### config.mk
export PLATFORM = ihp-sg13g2
export DESIGN_NAME = serial_pattern_tx_flat
export DESIGN_NICKNAME = d
export VERILOG_FILES = /design/src/rtl/serial_pattern_tx_if.sv /design/src/rtl/serial_pattern_tx.sv /design/src/flat_wrapper.sv
export SDC_FILE = /design/constraint.sdc
export NUM_CORES = 1
export LEC_CHECK = 0
export BUFFER_PORTS_ARGS = -buffer_cell sg13g2_buf_2
export CAP_MARGIN = 25
export CORE_MARGIN = 25
export CORE_UTILIZATION = 50
export CTS_CLUSTER_DIAMETER = 80
export DETAILED_ROUTE_END_ITERATION = 6
export HOLD_SLACK_MARGIN = 0.03
export MAX_ROUTING_LAYER = Metal4
export PLACE_DENSITY = 0.73
export SKIP_LAST_GASP = 1
export SYNTH_ARGS = -nofsm -noshare
export SYNTH_HDL_FRONTEND = slang
export SYNTH_SLANG_ARGS = --single-unit
### constraint.sdc
create_clock -name clk -period 1.11 [get_ports clk]
set_input_delay 0.0555 -clock clk [delete_from_list [all_inputs] [get_ports clk]]
set_output_delay 0.0555 -clock clk [all_outputs]
set_load 0.01 [all_outputs]
### src/rtl/serial_pattern_tx_if.sv
// Request/status bundle between a pattern requester and serial_pattern_tx.
// The rpt signal exists only when SEQ_TX_REPEAT_EN is defined.
interface serial_pattern_tx_if #(
  parameter int WIDTH = 8
);
  logic             start;
  logic [WIDTH-1:0] pattern;
`ifdef SEQ_TX_REPEAT_EN
  logic             rpt;
`endif
  logic             out;
  logic             busy;
  logic             done;
  logic [7:0]       edge_cnt;

`ifdef SEQ_TX_REPEAT_EN
  modport master (output start, pattern, rpt, input out, busy, done, edge_cnt);
  modport slave  (input start, pattern, rpt, output out, busy, done, edge_cnt);
`else
  modport master (output start, pattern, input out, busy, done, edge_cnt);
  modport slave  (input start, pattern, output out, busy, done, edge_cnt);
`endif
endinterface

### src/rtl/serial_pattern_tx.sv
// Serial pattern transmitter: shifts a latched pattern out MSB first, then an idle gap.
// Optional continuous repeat (rpt) is enabled by defining SEQ_TX_REPEAT_EN.
module serial_pattern_tx #(
  parameter int   WIDTH      = 8,
  parameter int   GAP        = 2,
  parameter logic IDLE_LEVEL = 1'b0
) (
  input  logic               clk,
  input  logic               reset,
  serial_pattern_tx_if.slave tx
);
  localparam int BW = (WIDTH < 3) ? 1 : $clog2(WIDTH);
  localparam int GW = (GAP < 1) ? 1 : $clog2(GAP + 1);

  typedef enum logic [1:0] {S_IDLE, S_SEND, S_GAP} state_t;

  state_t           state_q, state_d;
  logic [WIDTH-1:0] shreg_q, shreg_d;
  logic [BW-1:0]    bit_cnt_q, bit_cnt_d;
  logic [GW-1:0]    gap_cnt_q, gap_cnt_d;
  logic             out_q, out_d;
  logic             busy_q, busy_d;
  logic             done_q, done_d;
  logic [7:0]       edge_cnt_q, edge_cnt_d;
  logic             clr_cnt;
`ifdef SEQ_TX_REPEAT_EN
  logic [WIDTH-1:0] pat_q, pat_d;
`endif

  always_comb begin
    state_d   = state_q;
    shreg_d   = shreg_q;
    bit_cnt_d = bit_cnt_q;
    gap_cnt_d = gap_cnt_q;
    out_d     = out_q;
    busy_d    = busy_q;
    done_d    = 1'b0;
    clr_cnt   = 1'b0;
`ifdef SEQ_TX_REPEAT_EN
    pat_d     = pat_q;
`endif
    case (state_q)
      S_IDLE: begin
        out_d = IDLE_LEVEL;
        if (tx.start) begin
          shreg_d   = tx.pattern;
`ifdef SEQ_TX_REPEAT_EN
          pat_d     = tx.pattern;
`endif
          bit_cnt_d = '0;
          busy_d    = 1'b1;
          clr_cnt   = 1'b1;
          state_d   = S_SEND;
        end
      end
      S_SEND: begin
        out_d     = shreg_q[WIDTH-1];
        shreg_d   = {shreg_q[WIDTH-2:0], 1'b0};
        bit_cnt_d = bit_cnt_q + BW'(1);
        if (bit_cnt_q == BW'(WIDTH - 1)) begin
          gap_cnt_d = '0;
          state_d   = S_GAP;
        end
      end
      S_GAP: begin
        // GAP idle cycles, then one more edge that closes the frame
        out_d     = IDLE_LEVEL;
        gap_cnt_d = gap_cnt_q + GW'(1);
        if (gap_cnt_q == GW'(GAP)) begin
          done_d = 1'b1;
`ifdef SEQ_TX_REPEAT_EN
          if (tx.rpt) begin
            out_d     = pat_q[WIDTH-1];
            shreg_d   = {pat_q[WIDTH-2:0], 1'b0};
            bit_cnt_d = BW'(1);
            state_d   = S_SEND;
          end else begin
            busy_d  = 1'b0;
            state_d = S_IDLE;
          end
`else
          busy_d  = 1'b0;
          state_d = S_IDLE;
`endif
        end
      end
      default: state_d = S_IDLE;
    endcase

    edge_cnt_d = edge_cnt_q;
    if (clr_cnt) begin
      edge_cnt_d = '0;
    end else if (!out_q && out_d && (edge_cnt_q != 8'hFF)) begin
      edge_cnt_d = edge_cnt_q + 8'd1;
    end
  end

  always_ff @(posedge clk) begin
    if (reset) begin
      state_q    <= S_IDLE;
      bit_cnt_q  <= '0;
      gap_cnt_q  <= '0;
      out_q      <= IDLE_LEVEL;
      busy_q     <= 1'b0;
      done_q     <= 1'b0;
      edge_cnt_q <= '0;
    end else begin
      state_q    <= state_d;
      bit_cnt_q  <= bit_cnt_d;
      gap_cnt_q  <= gap_cnt_d;
      out_q      <= out_d;
      busy_q     <= busy_d;
      done_q     <= done_d;
      edge_cnt_q <= edge_cnt_d;
    end
  end

  // Pattern storage carries data only and needs no reset.
  always_ff @(posedge clk) begin
    shreg_q <= shreg_d;
`ifdef SEQ_TX_REPEAT_EN
    pat_q   <= pat_d;
`endif
  end

  assign tx.out      = out_q;
  assign tx.busy     = busy_q;
  assign tx.done     = done_q;
  assign tx.edge_cnt = edge_cnt_q;
endmodule

### src/flat_wrapper.sv
// flat-port wrapper written by rule: the top's interface ports become plain ports
module serial_pattern_tx_flat 
#(
  parameter int   WIDTH      = 8,
  parameter int   GAP        = 2,
  parameter logic IDLE_LEVEL = 1'b0
)
  (clk, reset, tx_start, tx_pattern, tx_out, tx_busy, tx_done, tx_edge_cnt);
  serial_pattern_tx_if #(.WIDTH(WIDTH)) tx_i ();
  input  logic clk;
  input  logic reset;
  input wire logic [$bits(tx_i.start)-1:0] tx_start;
  input wire logic [$bits(tx_i.pattern)-1:0] tx_pattern;
  output wire logic [$bits(tx_i.out)-1:0] tx_out;
  output wire logic [$bits(tx_i.busy)-1:0] tx_busy;
  output wire logic [$bits(tx_i.done)-1:0] tx_done;
  output wire logic [$bits(tx_i.edge_cnt)-1:0] tx_edge_cnt;
  assign tx_i.start = tx_start;
  assign tx_i.pattern = tx_pattern;
  assign tx_out = tx_i.out;
  assign tx_busy = tx_i.busy;
  assign tx_done = tx_i.done;
  assign tx_edge_cnt = tx_i.edge_cnt;
  serial_pattern_tx #(.WIDTH(WIDTH), .GAP(GAP), .IDLE_LEVEL(IDLE_LEVEL)) u_core (.clk(clk), .reset(reset), .tx(tx_i));
endmodule
After elaboration in Yosys (flattened, before gate mapping). Index checks and enable logic that the tools add are counted.

Add/subtract/negate cells: 3. Equality and inequality tests: 8. Mux-type cells: 17. Bitwise gates (word level): 1. Reduce and logical (&&, ||, !) cells: 14.

Operators with widths (count): case mux 8 bit (2 select lines) (1); adder 8 x 1 -> 8 bit (second input constant) (1); 2-to-1 mux 2 bit (4); 2-to-1 mux 8 bit (1); inequality test 8 bit (second input constant) (1); case mux 2 bit (3 select lines) (1); case mux 3 bit (2 select lines) (1); AND reduction 3 bit (2); nonzero test 2 bit (3); OR reduction 2 bit (3); 2-to-1 mux 1 bit (5); equality test 2 bit (second input constant) (2); inequality test 2 x 1 -> 1 bit (second input constant) (2); case mux 1 bit (2 select lines) (2); case mux 2 bit (2 select lines) (1); AND reduction 2 bit (2); adder 3 x 1 -> 3 bit (second input constant) (1); equality test 3 bit (second input constant) (1); 2-to-1 mux 3 bit (1); adder 2 x 1 -> 2 bit (second input constant) (1); equality test 2 x 1 -> 1 bit (second input constant) (1); logical AND 1 bit (2); zero test 2 bit (1); inequality test 2 bit (second input constant) (1); other kinds (2) (2).

Register bits after elaboration: 26. Input bits: 11. Output and inout bits: 11.

Logic depth before layout (Yosys ltp). Gate-level depths: netlist (run 1).

Depth in word-level cells: 5. Depth in mapped cells: 6.

Worst setup path after synthesis (run 1). No wires, ideal clock.

Path kind: register to register. Start: reg u_core.edge_cnt_q[2] (netlist: u_core.tx.edge_cnt[2]). End: reg u_core.edge_cnt_q[6] (netlist: u_core.tx.edge_cnt[6]). Library setup time: 0.138 ns. Arrival time: 0.840 ns. Data required time: 0.972 ns. Setup slack: 0.132 ns. Cell stages (with the launch flop): 5. Period minus slack after synthesis: 0.978 ns. Path through: dfrbpq_1 nand4_1 nor4_2 nand3_1 a221oi_1.

Cells in the longest elaborated chain, start to end: 2. Elaborated cells between the ends (all ways): 3.

Ends and longest elaborated chain: from (decl) (line serial_pattern_tx.sv:24) `logic [7:0] edge_cnt_q, edge_cnt_d;`; from (signal assigned) (line serial_pattern_tx.sv:114) `edge_cnt_q <= edge_cnt_d;`; parallel branches: the longest is 2 deep, another holds adder 8 x 1 -> 8 bit.

Parallel ways; which one is timed is not known. A chain may end at the register's enable or synchronous reset.

Worst setup path after layout (run 1).
Start: reg u_core.state_q[0]. End: reg u_core.edge_cnt_q[3] (netlist: u_core.tx.edge_cnt[3]).

Cells in the longest elaborated chain, start to end: 5. Elaborated cells between the ends (all ways): 9.

Ends and longest elaborated chain: from (decl) (line serial_pattern_tx.sv:17) `state_t state_q, state_d;`; from (signal assigned) (line serial_pattern_tx.sv:108) `state_q <= state_d;`; equality test 2 bit or zero test 2 bit (tied branches) (line serial_pattern_tx.sv:42) `case (state_q)`; OR reduction 2 bit (no line); case mux 1 bit (2 select lines) (line serial_pattern_tx.sv:42); logical AND 1 bit (2 in a row) (line serial_pattern_tx.sv:93) `end else if (!out_q && out_d && (edge_cnt_q != 8'hFF)) begin`.

Parallel ways exist; a longest one is shown, timed or not.

==> results of run 1 <==
-- metrics by stage --
step | hold WS [ns] | instances | util, % | TNS [ns]
6_report | 0.0457 | 206 | 65.5 | 0
5_1_grt | 0.0367 | 206 | 65.5 | -0.0216
4_1_cts | 0.0361 | 203 | 65.0 | 0
3_5_place_dp | 0.222 | 192 | 62.8 | -0.0385
3_3_place_gp | 0.222 | 192 | 62.8 | 0
2_1_floorplan | 0.195 | 166 | - | 0
-- final cells by class --
cell class	count	share of cell area [%]
clock buffers	5	1.57
clock inverters	2	0.377
inverters	8	1.51
multi-input cells	99	34.0
flip-flops and latches	26	44.1
tie cells	26	6.53
repair buffers	40	11.9
-- worst reg2reg max path, stage by stage (launching register included) --
cell and delay [ns]:
dfrbpq_1 0.25, nor2b_1 0.20, and4_1 0.24, and4_1 0.17, nor3_1 0.04
-- flip-flops by register name, indices dropped and copies added, names as in the netlist --
signal	cells
u_core.bit_cnt_q	3
u_core.gap_cnt_q	2
u_core.shreg_q	8
u_core.state_q	2
u_core.tx.busy	1
u_core.tx.done	1
u_core.tx.edge_cnt	8
u_core.tx.out	1
-- worst min path at each step --
stage	to	slack [ns]	startpoint	depth (start not counted)
floorplan	u_core.shreg_q[0]$_SDFFCE_PP0P_	0.19	tx_pattern[0]	2
global placement	u_core.tx.busy$_SDFFE_PP0P_	0.22	reset	2
detailed placement	u_core.tx.busy$_SDFFE_PP0P_	0.22	reset	2
CTS	u_core.shreg_q[5]$_DFFE_PP_	0.04	tx_pattern[5]	3
global route	u_core.shreg_q[6]$_DFFE_PP_	0.04	tx_pattern[6]	3
finish	u_core.shreg_q[5]$_DFFE_PP_	0.05	tx_pattern[5]	3
-- logic make-up after synthesis --
group	synth area share (%)
buffers and inverters	5.38
AO/OA/AOI/OAI	18.6
multiplexers	1.52
other	0.303
flip-flops	53.2
AND/OR/NAND/NOR	21.0
-- per-layer routing --
| layer | track usage (%) | vias up | share of wire [%] |
|---|---|---|---|
| Metal1 | - | 640 | - |
| Metal2 | 12.0 | 567 | 55 |
| Metal3 | 6.78 | 14 | 43 |
| Metal4 | 0 | 0 | 1.7 |
| Metal5 | - | - | 0 |
-- Yosys cell counts (2+ instances only) --
cell type	count	area share, %
and2_1	2	0.76
o21ai_1	14	5.3
and4_1	4	2.4
nand4_1	3	1.4
dfrbpq_1	26	53
a21oi_1	10	3.8
nand2b_1	2	0.76
inv_1	8	1.8
a221oi_1	2	1.2
nor2_1	16	4.9
buf_1	4	1.2
mux2_1	2	1.5
a22oi_1	17	7.7
buf_8	2	2.0
nand3_1	5	1.9
nor3_1	7	2.7
nor4_1	2	0.91
nor2b_1	2	0.76
nand2_1	4	1.2
-- power groups by stage --
| stage | clock [mW] | sequential (mW) | combinational, mW |
|---|---|---|---|
| after detailed placement | 0 | 1.36 | 0.113 |
| after global placement | 0 | 1.36 | 0.109 |
| after floorplan | 0 | 1.36 | 0.0814 |
| after CTS | 0.305 | 1.34 | 0.116 |
| after global routing | 0.345 | 1.34 | 0.132 |
| final | 0.298 | 1.34 | 0.117 |
-- what timing repair did --
action,CTS,global route
setup endpoints to repair,3,4
endpoints found under the hold margin,4,0
gates resized for setup,0,1
pin swaps,2,3
hold buffers,1,0
setup buffers,3,3
==> flow_summary.ini, run 1 <==
[global_routing]
antenna_found_initial = 0
grt_pass1_wl_um = 7330
grt_pass1_vias = 1200
grt_overflow = 0
track_usage_pct = 6.31
grt_max_degree = 9

[clock_tree]
cts-root-buf = buf_2
clk_pin_slew_ns = 0.08
clkSinkCount = 26
htreeDepth = 2
cts_tree = built
numCtsBuffers = 5
cts_buffer_depth = 2
insertion_delay_ns = 0.21

[floorplan]
initial_core_util_pct = 54.3
fp.dieW_um = 119
core_area_um2 = 4410
rows = 17
well_tap_count = 0
io_pins = 22
fp.dieArea_um2 = 14200
die_h_um = 119

[min_path]
hp-class = primary input to flip-flop

[setup_path]
reg2reg_from = u_core.state_q[0]$_SDFFE_PP0P_
r2r_cells = 4
cp_common_cell = and4_1
cp-end-kind = flip-flop
slowest_delay_ns = 0.25
crit_family = simple AND/OR/NAND/NOR gates
critPathCapture = u_core.tx.edge_cnt[3]$_SDFFE_PP0P_
crit_type = flip-flop to flip-flop
startpoint = u_core.state_q[0]$_SDFFE_PP0P_
path_depth = 4
worstPathArrival_ns = 1.12
crit_slowest_cell = dfrbpq_1
critPathRequiredTime_ns = 1.21
timing.rr.end = u_core.tx.edge_cnt[3]$_SDFFE_PP0P_
cp_max_fo = 5
path_cells = nor2b_1, and4_1, and4_1, nor3_1
r2r_slack_ns = 0.09
worst-path-buf-inv = 0
start_kind = flip-flop

[pwr]
p_sw_share_pct = 17.0
power_mw = 1.75
p_per_area_nw_per_um2 = 606
p_comb_share_pct = 6.7
p_leak_nw = 104
p_switching_mw = 0.298
pwr-share-seq_pct = 76.3
ir_worst_vdd_uv = 4720
p_clk_share_pct = 17.0
intPower_mw = 1.45

[detailed_routing]
post-route-drc-count = 0
wl_metal3_um = 1960
wl_metal2_um = 2500
num_vias = 1221
drtIter0Drc = 91
ant_nets = 0
drtPass1Iterations = 4
vias_per_cell = 5.93
dr_wl_metal4_um = 76
routed_wirelength_um = 4540
wl_per_cell_um = 22.0

[finish]
design_area_um2 = 2890
seq_area_um2 = 1280
layout_common_cells = buf_2, tiehi, dfrbpq_1
mostFrequentLayoutCell = buf_2
finalNetCount = 217
drive_gt1_share_pct = 16.0
diodes = 0
multi_input_area_um2 = 983
area_growth_pct = 20.8
fill_cells = 244

[sta]
worst_slack_ns = 0.0892
hold_viol = 0
fmax_ghz = 0.980
tightestPinTransition_ns = 0.201
rsz0062_at_grt = yes
slew_viol_final = 0
relSlewSlack_pct = 92.0
setup-violations-final = 0
drv_fanout = 0
skew_ns = 0.00576
period_share_pct = 92.0
period_needed_ns = 1.02

[placement]
io_buffers = 21
pre_cts_ws_ns = -0.0365
place_area_um2 = 2770
gp_congestion = 0.641
dpl.hpwl_um = 3460

[flow_run]
drv_cap = 0

[yosys]
avgSynthCellArea_um2 = 17.0
synthCells = 141
synth_flop_cell = dfrbpq_1
synth_area_um2 = 2390
synthDistinctLibCells = 28
synth_seq_area_share_pct = 53.2
ys_ff_latch = 26
yosys_warnings = 1

[outcome]
outcome = complete, no violations
Power figures use the tool's default switching activity.
==> run 2, diff against run 1 <==
--- a/config.mk
+++ b/config.mk
@@ -7,13 +7,15 @@
 export LEC_CHECK = 0
 export BUFFER_PORTS_ARGS = -buffer_cell sg13g2_buf_2
 export CAP_MARGIN = 25
+export CELL_PAD_IN_SITES_DETAIL_PLACEMENT = 1
+export CELL_PAD_IN_SITES_GLOBAL_PLACEMENT = 1
 export CORE_MARGIN = 25
-export CORE_UTILIZATION = 50
+export CORE_UTILIZATION = 45
 export CTS_CLUSTER_DIAMETER = 80
 export DETAILED_ROUTE_END_ITERATION = 6
 export HOLD_SLACK_MARGIN = 0.03
 export MAX_ROUTING_LAYER = Metal4
-export PLACE_DENSITY = 0.73
+export PLACE_DENSITY = 0.81
 export SKIP_LAST_GASP = 1
 export SYNTH_ARGS = -nofsm -noshare
 export SYNTH_HDL_FRONTEND = slang
==> flow_summary.ini, run 2 (synthesized netlist as in run 1, its figures left out) <==
[finish]
drive_gt1_share_pct = 16.3
mostFrequentLayoutCell = tiehi
layout_common_cells = tiehi, dfrbpq_1, buf_2
design_area_um2 = 2930
finalNetCount = 219
fin_util_pct = 59.3
area_growth_pct = 22.3
diodes = 0

[sta]
period_needed_ns = 1.02
relSlewSlack_pct = 91.9
period_share_pct = 92.3
whs_ns = 0.0358
setup-violations-final = 0
fin_setup_tns_ns = 0
rsz0062_at_grt = yes
skew_ns = 0.00600
drv_fanout = 0
slew_viol_final = 0
worst_slack_ns = 0.0850
fmax_ghz = 0.976
tightestPinTransition_ns = 0.202
hold_viol = 0

[pwr]
ir_worst_vdd_uv = 3430
p_per_area_nw_per_um2 = 632
p_switching_mw = 0.308
pwr-share-seq_pct = 72.9
p_clk_share_pct = 20.2
p_sw_share_pct = 16.7
intPower_mw = 1.54
p_leak_nw = 118
p_comb_share_pct = 6.9

[setup_path]
crit_type = flip-flop to flip-flop
worstPathArrival_ns = 1.08
worst-path-buf-inv = 1
crit_family = simple AND/OR/NAND/NOR gates
start_kind = flip-flop
cp-end-kind = flip-flop
critPathRequiredTime_ns = 1.17
slowest_delay_ns = 0.20
crit_slowest_cell = dfrbpq_1
cp_max_fo = 3
path_cells = nand4_1, nor4_2, buf_1, nand3_1, a221oi_1

[floorplan]
fp.dieArea_um2 = 15100
fp.dieW_um = 123
die_h_um = 123
initial_core_util_pct = 48.5
rows = 18
io_pins = 22
core_area_um2 = 4930
well_tap_count = 0

[placement]
io_buffers = 21
dpl.hpwl_um = 4220
place_area_um2 = 2770
gp_congestion = 0.614
pre_cts_ws_ns = -0.0137

[clock_tree]
cts-root-buf = buf_4
insertion_delay_ns = 0.20
clkSinkCount = 26
htreeDepth = 2
clk_pin_slew_ns = 0.05
cts_tree = built
cts_hold_buf = 0
numCtsBuffers = 5
cts_buffer_depth = 2

[detailed_routing]
num_vias = 1288
wl_metal2_um = 3080
dr_wl_metal4_um = 218
vias_per_cell = 6.19
wl_per_cell_um = 26.2
wl_metal3_um = 2150
ant_nets = 0
post-route-drc-count = 0
routed_wirelength_um = 5450
drtPass1Iterations = 4
drtIter0Drc = 115

[flow_run]
drv_cap = 0

[global_routing]
grt_pass1_wl_um = 8640
antenna_found_initial = 0
grt_max_degree = 9
grt_overflow = 0
grt_pass1_vias = 1293
track_usage_pct = 6.83

[outcome]
outcome = complete, no violations

[min_path]
hp-class = primary input to flip-flop
-- run 2: cell types whose count changed in the layout (fill, tap and decap cells not counted) --
cell and change:
buf_2 -6, nor2_2 +1, buf_1 +4, a21o_2 +1
nor2_1 -1, dlygate4sd3_1 -1, buf_4 +5, a21o_1 -1
-- run 2: metrics by stage --
stage,total power [mW],instances
after CTS,1.86,203
final,1.85,208
after detailed placement,1.49,193
after global routing,1.92,208
after floorplan,1.44,166
after global placement,1.47,193
-- run 2: final timing paths --
check	from	end	slack, ns	depth (start not counted)
setup reg to reg	u_core.tx.edge_cnt[2]$_SDFFE_PP0P_	u_core.tx.edge_cnt[6]$_SDFFE_PP0P_	0.09	5
hold reg to reg	u_core.tx.edge_cnt[3]$_SDFFE_PP0P_	u_core.tx.edge_cnt[3]$_SDFFE_PP0P_	0.33	2
setup / recovery	u_core.tx.edge_cnt[2]$_SDFFE_PP0P_	u_core.tx.edge_cnt[6]$_SDFFE_PP0P_	0.09	5
hold / removal	reset	u_core.gap_cnt_q[0]$_SDFFE_PP0P_	0.04	2
-- run 2: area by class of cell --
class	count	area, um2
clock buffers	5	72.6
fillers	338	2000
clock inverters	2	10.9
inverters	8	43.5
multi-input cells	99	989
repair buffers	42	347
flip-flops and latches	26	1280
tie cells	26	189
-- run 2: worst reg2reg max path, delay by kind of cell (launching register included) --
family | cells | stage delay, ns
compound gates | 1 | 0.13
buf+inv | 1 | 0.12
flops | 1 | 0.20
simple gates | 3 | 0.44
-- run 2: layer usage --
metal | up-vias | GRT usage [%] | part of all wire (%)
Metal1 | 645 | - | -
Metal2 | 603 | 13.7 | 56
Metal3 | 40 | 6.82 | 39
Metal4 | 0 | 0 | 4.0
Metal5 | - | - | 0
-- run 2: power by group through the flow --
stage / Clock (mW) / Sequential, mW / Combinational, mW
after floorplan: 0 / 1.36 / 0.0814
after global placement: 0 / 1.36 / 0.113
after detailed placement: 0 / 1.37 / 0.121
after CTS: 0.386 / 1.35 / 0.123
after global routing: 0.424 / 1.35 / 0.146
final: 0.374 / 1.35 / 0.128
-- run 2: timing repair --
action / CTS / global route
gates resized for setup: 0 / 4
pin swaps: 1 / 2
setup endpoints to repair: 1 / 7
setup buffers: 3 / 5
endpoints found under the hold margin: 0 / 0
cloned: 0 / 0
==> run 3, diff against run 2 <==
--- a/config.mk
+++ b/config.mk
@@ -10,12 +10,14 @@
 export CELL_PAD_IN_SITES_DETAIL_PLACEMENT = 1
 export CELL_PAD_IN_SITES_GLOBAL_PLACEMENT = 1
 export CORE_MARGIN = 25
-export CORE_UTILIZATION = 45
+export CORE_UTILIZATION = 48
 export CTS_CLUSTER_DIAMETER = 80
 export DETAILED_ROUTE_END_ITERATION = 6
+export GPL_TIMING_DRIVEN = 0
 export HOLD_SLACK_MARGIN = 0.03
 export MAX_ROUTING_LAYER = Metal4
-export PLACE_DENSITY = 0.81
+export PLACE_DENSITY = 0.85
+export SKIP_CTS_REPAIR_TIMING = 1
 export SKIP_LAST_GASP = 1
 export SYNTH_ARGS = -nofsm -noshare
 export SYNTH_HDL_FRONTEND = slang
==> constraint.sdc (replaced) <==
create_clock -name clk -period 1.2 [get_ports clk]
set_input_delay 0.06 -clock clk [delete_from_list [all_inputs] [get_ports clk]]
set_output_delay 0.06 -clock clk [all_outputs]
set_load 0.01 [all_outputs]
==> flow_summary.ini, run 3 (synthesized netlist as in run 1, its figures left out) <==
[outcome]
outcome = complete, but fails checks
violations = negative setup slack

[placement]
gp_congestion = 0.616
io_buffers = 21
dpl.hpwl_um = 3620
pre_cts_ws_ns = -0.174
place_inst = 195

[global_routing]
track_usage_pct = 6.53
grt_overflow = 0
grt_max_degree = 9
grt_pass1_vias = 1246
grt_pass1_wl_um = 7550
antenna_found_initial = 0

[clock_tree]
insertion_delay_ns = 0.20
numCtsBuffers = 5
clkSinkCount = 26
cts-root-buf = buf_4
clk_pin_slew_ns = 0.05
cts_buffer_depth = 2
htreeDepth = 2
cts_tree = built

[floorplan]
io_pins = 22
fp.dieW_um = 121
fp.dieArea_um2 = 14500
well_tap_count = 0
initial_core_util_pct = 50.2
core_area_um2 = 4770
rows = 18
die_h_um = 121

[detailed_routing]
drtIter0Drc = 91
ant_nets = 0
routed_wirelength_um = 4740
num_vias = 1212
drtPass1Iterations = 4
vias_per_cell = 5.88
post-route-drc-count = 0
wl_per_cell_um = 23.0

[flow_run]
drv_cap = 0

[pwr]
p_per_area_nw_per_um2 = 583
pwr-share-seq_pct = 72.5
p_comb_share_pct = 7.1
power_mw = 1.72
intPower_mw = 1.43
p_clk_share_pct = 20.4
ir_worst_vdd_uv = 3310
p_leak_nw = 104
p_switching_mw = 0.287
p_sw_share_pct = 16.7

[sta]
hold_viol = 0
rsz0062_at_grt = yes
skew_ns = 0.00456
fin_setup_tns_ns = -0.00842
drv_fanout = 0
worst_slack_ns = -0.00842
setup-violations-final = 1
fmax_ghz = 0.828
tightestPinTransition_ns = 0.219
slew_viol_final = 0
period_needed_ns = 1.21
period_share_pct = 101
relSlewSlack_pct = 91.3

[setup_path]
cp_max_fo = 8
cp-end-kind = flip-flop
worstPathArrival_ns = 1.29
r2r_cells = 8
start_kind = flip-flop
crit_type = flip-flop to flip-flop
critPathRequiredTime_ns = 1.28

[min_path]
hp-class = primary input to flip-flop
min_delay_path_depth = 3

[finish]
layout_common_cells = dfrbpq_1, tiehi, buf_2
drive_gt1_share_pct = 17.5
diodes = 0
area_growth_pct = 23.3
finalNetCount = 217
final_cells = 206
==> run 3: worst paths after layout <==
| path | from | to | slack, ns |
|---|---|---|---|
| worst max-delay path | u_core.state_q[0]$_SDFFE_PP0P_ | u_core.tx.edge_cnt[3]$_SDFFE_PP0P_ | -0.008 |
| worst min-delay path | tx_pattern[4] | u_core.shreg_q[4]$_DFFE_PP_ | 0.07 |
| worst min register to register | u_core.tx.edge_cnt[4]$_SDFFE_PP0P_ | u_core.tx.edge_cnt[4]$_SDFFE_PP0P_ | 0.31 |
| worst max register to register | u_core.state_q[0]$_SDFFE_PP0P_ | u_core.tx.edge_cnt[3]$_SDFFE_PP0P_ | -0.008 |
==> run 3: power by group through the flow <==
stage | sequential (mW) | combinational, mW | clock, mW
2_1_floorplan | 1.26 | 0.0753 | 0
3_3_place_gp | 1.26 | 0.105 | 0
3_5_place_dp | 1.26 | 0.117 | 0
4_1_cts | 1.25 | 0.118 | 0.360
5_1_grt | 1.25 | 0.139 | 0.394
6_report | 1.25 | 0.123 | 0.350
==> run 3: cell type report <==
type | instances | area, um2
Fill cell | 329 | 1820
Sequential cell | 26 | 1270
Multi-Input combinational cell | 99 | 987
Timing Repair Buffer | 33 | 288
Tie cell | 26 | 189
Buffer | 7 | 85.3
Clock buffer | 5 | 72.6
Inverter | 8 | 43.5
Clock inverter | 2 | 10.9
==> run 3: critical path, stage by stage (launching register included) <==
cell	delay [ns]
dfrbpq_1	0.19
buf_8	0.08
buf_2	0.12
nor2b_1	0.12
buf_2	0.09
buf_4	0.11
and4_1	0.17
and4_1	0.17
nor3_1	0.04
==> run 3: per-stage QoR <==
step	hold WS, ns	utilization, %	cell area, um2
after floorplan	0.199	-	2570
after global placement	0.268	58.0	2770
after detailed placement	0.280	59.2	2820
after CTS	0.0653	61.0	2910
after global routing	0.0778	61.9	2950
final	0.0677	61.9	2950
==> run 3: routing by layer <==
| metal | global-route usage, % | vias to the layer above | wire [um] |
|---|---|---|---|
| Metal3 | 7.32 | 6 | 2070 |
| Metal5 | - | - | 0 |
| Metal4 | 0 | 0 | 21 |
| Metal2 | 12.0 | 564 | 2660 |
| Metal1 | - | 642 | - |
